[config.mk]
export PLATFORM = ihp-sg13g2
export DESIGN_NAME = snake_head_tracker
export DESIGN_NICKNAME = d
export VERILOG_FILES = /design/src/rtl/snake_head_tracker.sv
export SDC_FILE = /design/constraint.sdc
export NUM_CORES = 1
export LEC_CHECK = 0
export BUFFER_PORTS_ARGS = -buffer_cell sg13g2_buf_2
export CAP_MARGIN = 20
export CORE_AREA = 18 18 81 84
export CTS_CLUSTER_SIZE = 6
export DETAILED_ROUTE_END_ITERATION = 10
export DIE_AREA = 0 0 99 102
export PLACE_DENSITY = 0.65
export SETUP_SLACK_MARGIN = 0.05
export SLEW_MARGIN = 20
export SYNTH_ARGS = -nofsm -noshare
export SYNTH_HDL_FRONTEND = slang
export SYNTH_SLANG_ARGS = --single-unit
[constraint.sdc]
create_clock -name clk -period 1.25 [get_ports clk]
set_clock_uncertainty 0.15 [all_clocks]
set_input_delay 0 -clock clk [delete_from_list [all_inputs] [get_ports clk]]
set_output_delay 0 -clock clk [all_outputs]
set_load 0.02 [all_outputs]
[src/rtl/snake_head_tracker.sv]
// Snake head position tracker: latches direction from l/r/u/d, advances one cell per step, flags or wraps at walls (WRAP_EN).
// Latency: head/dir/state update on the step or button edge; moved pulses in the following cycle.
// Backpressure: none; step and buttons are sampled every cycle and ignored outside RUN/IDLE as applicable.
module snake_head_tracker #(
    parameter int GRID_W  = 8,
    parameter int GRID_H  = 8,
    parameter int XW      = 3,
    parameter int YW      = 3,
    parameter int START_X = 3,
    parameter int START_Y = 3
) (
    input  logic          clk,
    input  logic          reset,
    input  logic          step,
    input  logic          l,
    input  logic          r,
    input  logic          u,
    input  logic          d,
    input  logic          load,
    input  logic [XW-1:0] load_x,
    input  logic [YW-1:0] load_y,
    output logic [XW-1:0] head_x,
    output logic [YW-1:0] head_y,
    output logic [1:0]    dir,
    output logic [1:0]    state,
    output logic          moved,
    output logic          edge_collision
);

    typedef enum logic [1:0] {
        ST_IDLE = 2'b00,
        ST_RUN  = 2'b01,
        ST_DEAD = 2'b10
    } state_t;

    localparam logic [1:0] DIR_R = 2'b00;
    localparam logic [1:0] DIR_L = 2'b01;
    localparam logic [1:0] DIR_U = 2'b10;
    localparam logic [1:0] DIR_D = 2'b11;

    localparam logic [XW:0]   GRID_W_C = (XW+1)'(GRID_W);
    localparam logic [YW:0]   GRID_H_C = (YW+1)'(GRID_H);
    localparam logic [XW:0]   X_ONE    = (XW+1)'(1);
    localparam logic [YW:0]   Y_ONE    = (YW+1)'(1);
    localparam logic [XW-1:0] MAX_X    = XW'(GRID_W - 1);
    localparam logic [YW-1:0] MAX_Y    = YW'(GRID_H - 1);

    state_t        state_q, state_d;
    logic [1:0]    dir_q, dir_d;
    logic [XW-1:0] head_x_q, head_x_d;
    logic [YW-1:0] head_y_q, head_y_d;
    logic          moved_q, moved_d;

    logic          req_vld;
    logic [1:0]    req_dir;
    logic [1:0]    opp_dir;
    logic [1:0]    run_dir;
    logic [XW:0]   x_ext, x_step;
    logic [YW:0]   y_ext, y_step;
    logic          x_oob, y_oob;

    // Button decode with fixed priority l > r > u > d
    always_comb begin
        req_vld = l | r | u | d;
        req_dir = DIR_D;
        if (l)
            req_dir = DIR_L;
        else if (r)
            req_dir = DIR_R;
        else if (u)
            req_dir = DIR_U;
    end

    // Opposite directions differ only in bit 0 with this encoding
    assign opp_dir = {dir_q[1], ~dir_q[0]};
    assign run_dir = (req_vld && (req_dir != opp_dir)) ? req_dir : dir_q;

    // One extra bit so that 0-1 shows up as a large value caught by the range test
    always_comb begin
        x_ext  = {1'b0, head_x_q};
        y_ext  = {1'b0, head_y_q};
        x_step = x_ext;
        y_step = y_ext;
        case (run_dir)
            DIR_R:   x_step = x_ext + X_ONE;
            DIR_L:   x_step = x_ext - X_ONE;
            DIR_U:   y_step = y_ext + Y_ONE;
            default: y_step = y_ext - Y_ONE;
        endcase
        x_oob = x_step[XW] | (x_step >= GRID_W_C);
        y_oob = y_step[YW] | (y_step >= GRID_H_C);
    end

`ifdef WRAP_EN
    always_comb begin
        state_d  = state_q;
        dir_d    = dir_q;
        head_x_d = head_x_q;
        head_y_d = head_y_q;
        moved_d  = 1'b0;
        if (load) begin
            head_x_d = ({1'b0, load_x} >= GRID_W_C) ? MAX_X : load_x;
            head_y_d = ({1'b0, load_y} >= GRID_H_C) ? MAX_Y : load_y;
            state_d  = ST_IDLE;
        end else begin
            case (state_q)
                ST_IDLE: begin
                    if (req_vld) begin
                        dir_d   = req_dir;
                        state_d = ST_RUN;
                    end
                end
                ST_RUN: begin
                    dir_d = run_dir;
                    if (step) begin
                        moved_d = 1'b1;
                        if (x_oob)
                            head_x_d = (run_dir == DIR_R) ? '0 : MAX_X;
                        else
                            head_x_d = x_step[XW-1:0];
                        if (y_oob)
                            head_y_d = (run_dir == DIR_U) ? '0 : MAX_Y;
                        else
                            head_y_d = y_step[YW-1:0];
                    end
                end
                default: ;
            endcase
        end
    end

    assign edge_collision = 1'b0;
`else
    logic edge_q, edge_d;

    always_comb begin
        state_d  = state_q;
        dir_d    = dir_q;
        head_x_d = head_x_q;
        head_y_d = head_y_q;
        moved_d  = 1'b0;
        edge_d   = edge_q;
        if (load) begin
            head_x_d = ({1'b0, load_x} >= GRID_W_C) ? MAX_X : load_x;
            head_y_d = ({1'b0, load_y} >= GRID_H_C) ? MAX_Y : load_y;
            state_d  = ST_IDLE;
            edge_d   = 1'b0;
        end else begin
            case (state_q)
                ST_IDLE: begin
                    if (req_vld) begin
                        dir_d   = req_dir;
                        state_d = ST_RUN;
                    end
                end
                ST_RUN: begin
                    dir_d = run_dir;
                    if (step) begin
                        if (x_oob || y_oob) begin
                            // Head stays on its last legal cell
                            edge_d  = 1'b1;
                            state_d = ST_DEAD;
                        end else begin
                            head_x_d = x_step[XW-1:0];
                            head_y_d = y_step[YW-1:0];
                            moved_d  = 1'b1;
                        end
                    end
                end
                default: ;
            endcase
        end
    end

    always_ff @(posedge clk) begin
        if (reset)
            edge_q <= 1'b0;
        else
            edge_q <= edge_d;
    end

    assign edge_collision = edge_q;
`endif

    always_ff @(posedge clk) begin
        if (reset) begin
            state_q  <= ST_IDLE;
            dir_q    <= DIR_R;
            head_x_q <= XW'(START_X);
            head_y_q <= YW'(START_Y);
            moved_q  <= 1'b0;
        end else begin
            state_q  <= state_d;
            dir_q    <= dir_d;
            head_x_q <= head_x_d;
            head_y_q <= head_y_d;
            moved_q  <= moved_d;
        end
    end

    assign head_x = head_x_q;
    assign head_y = head_y_q;
    assign dir    = dir_q;
    assign state  = state_q;
    assign moved  = moved_q;

endmodule

Yosys cells after proc, flatten, opt, wreduce, memory -nomap -nowiden
Cells that the tools add are included.

storage, ports and cells
  register bits = 12
  bits of input ports = 14
  logic and storage cells = 64

operators by class
  add/sub/neg operators = 4
  $lt $le $gt $ge = 2
  equality and inequality tests = 8
  muxes and demuxes = 21
  bitwise gates (word level) = 9
  reduce and logical (&&, ||, !) cells = 14

operator list
  operator               number
  $mux W3                8
  $pmux W4 S2            2
  $mux W2                7
  $reduce_and A3 Y1      3
  $add A3 B1 Y4 const B  2
  $ge A4 B4 Y1 const B   2
  $ne A2 B2 Y1 const B   4
  $pmux W2 S2            2
  $sub A3 B1 Y4 const B  2
  $reduce_bool A2 Y1     3
  $or A1 B1 Y1           5
  $eq A2 B1 Y1 const B   2
  $logic_not A2 Y1       2
  $not A1 Y1             4
  $reduce_and A4 Y1      1
  $reduce_or A2 Y1       2
  $reduce_or A4 Y1       1
  $eq A2 B2 Y1 const B   1
  $mux W1                2
  $ne A2 B2 Y1           1
  $logic_and A1 B1 Y1    1
  $logic_or A1 B1 Y1     1

Depth between registers and ports, before layout
  word-level depth = 16
  gate-level depth with buffers = 8
  depth with buffers taken out = 7

Least setup slack after synthesis
OpenSTA, ideal clock, no wires.

  kind = flip-flop to flip-flop
  start = register dir_q[1], in the netlist dir[1]
  end = register head_y_q[1], in the netlist head_y[1]
  setup time = 0.139 ns
  arrival = 1.162 ns
  setup slack = -0.201 ns
  stages on the path, launching flop included = 9
  cells stage by stage = dfrbpq_1 -> buf_8 -> nand2b_1 -> nand3_1 -> a221oi_1 -> or3_1 -> mux2_1 -> mux2_1 -> a221oi_1

between the ends
  longest elaborated chain between the ends = 11
  elaborated cells between the ends (all ways) = 20
  classes of those cells = order compare: 2; eq/ne: 4; mux: 7; bitwise: 2; reduce/logical: 5

ends and longest elaborated chain
  item                                              RTL line  RTL
  start: declaration                                49        logic [1:0] dir_q, dir_d;
  start signal: assignment                          194       dir_q <= dir_d;
  $ne A2 B2 Y1                                      76        assign run_dir = (req_vld && (req_dir != opp_dir)) ? req_dir : dir_q;
  $logic_and A1 B1 Y1                               76
  $mux W2 *                                         76
  $eq A2 B1 Y1 or $logic_not A2 Y1 (tied branches)  84        case (run_dir)
  $reduce_or A2 Y1 (no line)                        n/a
  $pmux W4 S2                                       84
  $ge A4 B4 Y1                                      91        y_oob = y_step[YW] | (y_step >= GRID_H_C);
  $or A1 B1 Y1                                      91
  $logic_or A1 B1 Y1                                159       if (x_oob || y_oob) begin
  $ne A2 B2 Y1 (no line)                            n/a
  $reduce_and A3 Y1 (no line)                       n/a
  end signal: assignment                            190       head_y_q <= YW'(START_Y);
  end signal: assignment                            196       head_y_q <= head_y_d;
  end: declaration                                  51        logic [YW-1:0] head_y_q, head_y_d;

Every way passes the cells marked *; elsewhere a longest branch is shown, timed or not. The select of a mux whose other input is x is not followed.
A chain may end at the register's enable or synchronous reset.

Worst setup path in the final report
  start = register dir_q[1], in the netlist dir[1]
  end = register edge_q, in the netlist edge_collision

between the ends
  longest elaborated chain between the ends = 10
  elaborated cells between the ends (all ways) = 15
  classes of those cells = order compare: 2; eq/ne: 3; mux: 3; bitwise: 2; reduce/logical: 5

ends and longest elaborated chain
  item                                              RTL line  RTL
  $ne A2 B2 Y1                                      76
  $logic_and A1 B1 Y1                               76
  $mux W2 *                                         76
  $eq A2 B1 Y1 or $logic_not A2 Y1 (tied branches)  84
  $reduce_or A2 Y1 (no line)                        n/a
  $pmux W4 S2                                       84
  $ge A4 B4 Y1                                      91
  $or A1 B1 Y1                                      91
  $logic_or A1 B1 Y1 *                              159
  $reduce_and A3 Y1 (no line) *                     n/a
  end signal: assignment                            179       edge_q <= edge_d;
  end: declaration                                  134       logic edge_q, edge_d;

Every way passes the cells marked *; elsewhere a longest branch is shown, timed or not.

==> impl_metrics.py <==
metrics = {
    "floorplanning": {
        "die_area_um2": 10100,
        "coreArea_um2": 4010,
        "ios": 26,
        "rows": 17,
        "tap_cells": 0,
        "fp.dieW_um": 99,
        "start_util": 0.423,
        "die-height_um": 102,
    },
    "clock_network": {
        "cts-htree-levels": 1,
        "cts_sinks": 12,
        "root_buffer": "buf_2",
        "clk_latency_ps": 180,
        "numCtsBuffers": 3,
        "cts_tree": "built",
        "clk_pin_slew_ps": 80,
        "clockBufferDepth": 2,
    },
    "pwr": {
        "leakagePower_nw": 102,
        "ir_worst_vdd_mv": 5.37,
        "clkPwrFrac": 0.138,
        "p_sw_w": 0.000259,
        "internal_power_w": 0.000756,
        "p_per_area_nw_per_um2": 392,
        "p_seq_frac": 0.542,
        "pwr-share-comb": 0.319,
        "switching_share": 0.255,
    },
    "route": {
        "drc_errors": 0,
        "dr_total_vias": 1216,
        "ant_nets": 0,
        "wl_per_cell_um": 19.7,
        "finalWirelength_um": 4330,
        "drt-initial-drc-count": 90,
        "metal2Wirelength_um": 2390,
        "dr_wl_metal3_um": 1630,
        "wl_metal4_um": 314,
        "vias_per_cell": 5.53,
        "dr.pass1.iters": 4,
    },
    "grt": {
        "grt_usage": 0.0609,
        "grt_pass1_wl_um": 6780,
        "antenna_found_initial": 0,
        "grt_max_degree": 9,
        "globalRouteOverflowTotal": 0,
        "grt_pass1_vias": 1134,
    },
    "outcome": {
        "violations": "setup timing",
        "outcome": "finished, violations left",
    },
    "synth": {
        "yosys.area.top_type": "dfrbpq_1",
        "netlist_instances": 123,
        "ys_warn_count": 1,
        "synth_area_um2": 1690,
        "synth-main-ff-cell": "dfrbpq_1",
        "synth_top_cell_area_share": 0.347,
        "synth_area_leaders": "dfrbpq_1 35%, mux2_1 6.4%, a221oi_1 5.1%",
        "ys_seq_area_frac": 0.347,
        "ys_types": 25,
        "synth_seq_cells": 12,
        "syn_avg_cell_area_um2": 13.8,
    },
    "timing": {
        "tns_ps": -1760,
        "period_share": 1.19,
        "setup_ws_ps": -242,
        "hold_violations": 0,
        "fanout_violations": 0,
        "slew_headroom": 0.909,
        "final.min_clock_period_ps": 1490,
        "worst_slew_pin_slew_ps": 229,
        "final-max-slew-violation-count": 0,
        "setup_violations": 10,
        "max_freq_mhz": 670,
        "rsz0062_at_grt": "true",
    },
    "worst_hold_path": {
        "hp-class": "in2reg",
    },
    "finish": {
        "n_antenna_cell": 0,
        "postLayoutCoreUtil": 0.645,
        "final_nets": 235,
        "syn_to_final_growth_pct": 52.7,
        "drive_gt1_frac": 0.236,
        "nFillCells": 229,
    },
    "setup_path": {
        "cp_max_fo": 7,
        "path_class": "reg2reg",
        "worst_setup_path_end_kind": "flop",
        "cp.arrival_ps": 1390,
        "crit_required_ps": 1150,
        "cp-start-kind": "flop",
    },
    "placement": {
        "gp_congestion": 0.469,
        "dpl_worst_slack_ps": -171,
        "dp_hpwl_um": 3310,
        "io_buffers": 25,
    },
    "run": {
        "max_cap_viol_count": 0,
    },
}
==> cell usage in the layout (no fill, tap or decap), types with 4 or more instances in the layout <==
| master | synthesis | routed |
|---|---|---|
| dlygate4sd3_1 | 0 | 11 |
| nand2b_1 | 7 | 7 |
| nor2_2 | 1 | 4 |
| buf_1 | 0 | 43 |
| tiehi | 1 | 12 |
| inv_1 | 10 | 10 |
| nor3_1 | 8 | 7 |
| o21ai_1 | 8 | 8 |
| dfrbpq_1 | 12 | 7 |
| nor2_1 | 9 | 6 |
| a22oi_1 | 4 | 4 |
| nor2b_1 | 9 | 8 |
| dfrbpq_2 | 0 | 5 |
| a221oi_1 | 6 | 6 |
| a21oi_1 | 9 | 6 |
| buf_2 | 0 | 35 |
| nand2_1 | 10 | 8 |
| mux2_1 | 6 | 6 |
==> power groups by stage <==
stage	registers, W	logic [W]	clock network, W
final	0.000551	0.000324	0.000140
after global routing	0.000551	0.000356	0.000157
after global placement	0.000558	0.000258	0
after CTS	0.000549	0.000295	0.000144
after detailed placement	0.000559	0.000263	0
after floorplan	0.000576	0.000144	0
==> logic make-up after synthesis <==
family	after synthesis	synth area share
other	1	0.00428
and+or+nand+nor	60	0.315
muxes	6	0.0642
buffers and inverters	13	0.0685
DFF	12	0.347
AOI/OAI and AO/OA	28	0.176
xor gates and xnor gates	3	0.0257
==> metrics by stage <==
step | total power [W] | hold WS, ps | instance area [um^2] | cells
finish | 0.00101 | 42.0 | 2590 | 220
global route | 0.00106 | 49.4 | 2590 | 220
CTS | 0.000988 | 25.7 | 2510 | 213
detailed placement | 0.000822 | 23.0 | 2250 | 196
global placement | 0.000816 | 19.9 | 2250 | 196
floorplan | 0.000720 | -42.6 | 1790 | 134
==> repair_timing <==
action | 4_1_cts | 5_1_grt
setup buffers | 2 | 7
endpoints found under the setup margin | 11 | 12
hold endpoints to repair | 11 | 0
pin swaps | 2 | 11
gates resized for setup | 6 | 7
hold buffers | 11 | 0
==> sequential cells by signal, indices dropped and copies added, names as in the netlist <==
signal          cells
state               2
moved               1
head_x              3
edge_collision      1
head_y              3
dir                 2
==> worst max-delay path: stages (launching register included) <==
cell and delay [ps]:
dfrbpq_2 230, buf_1 90, a221oi_1 80, buf_2 110, a21o_1 110, a221oi_1 170
xor2_1 180, buf_2 120, a21oi_1 60, nor2b_1 60
==> metal layers <==
metal / up-vias / GRT usage / part of all wire
Metal1: 625 / - / -
Metal2: 537 / 0.165 / 0.55
Metal3: 54 / 0.0792 / 0.38
Metal4: 0 / 0.00893 / 0.072
Metal5: - / 0 / 0
==> cell usage after synthesis (all sizes together) (2+ instances only) <==
cell,number
dfrbpq,12
inv,10
nand2,10
nor2,10
a21oi,9
nor2b,9
nor3,8
o21ai,8
nand2b,7
a221oi,6
mux2,6
a22oi,4
nor4,4
and2,3
buf,3
nand3,3
or2,3
or4,2
xnor2,2
==> area by class of cell <==
class,instances,area [um^2],share of cell area
Sequential cell,12,597,0.231
Clock buffer,4,34.5,0.0133
Inverter,10,54.4,0.0210
Tie cell,12,87.1,0.0337
Timing Repair Buffer,85,775,0.299
Multi-Input combinational cell,97,1040,0.402
==> path summary, 6_finish.rpt <==
| kind | end | from | slack, ps | cells past startpoint |
|---|---|---|---|---|
| worst max-delay path | edge_collision | dir[1] | -240 | 9 |
| worst min-delay path | moved | load | 40 | 3 |
| worst max register to register | edge_collision | dir[1] | -240 | 9 |
| worst min register to register | edge_collision | edge_collision | 150 | 2 |
Note: power is estimated with default switching activity, not from simulation.
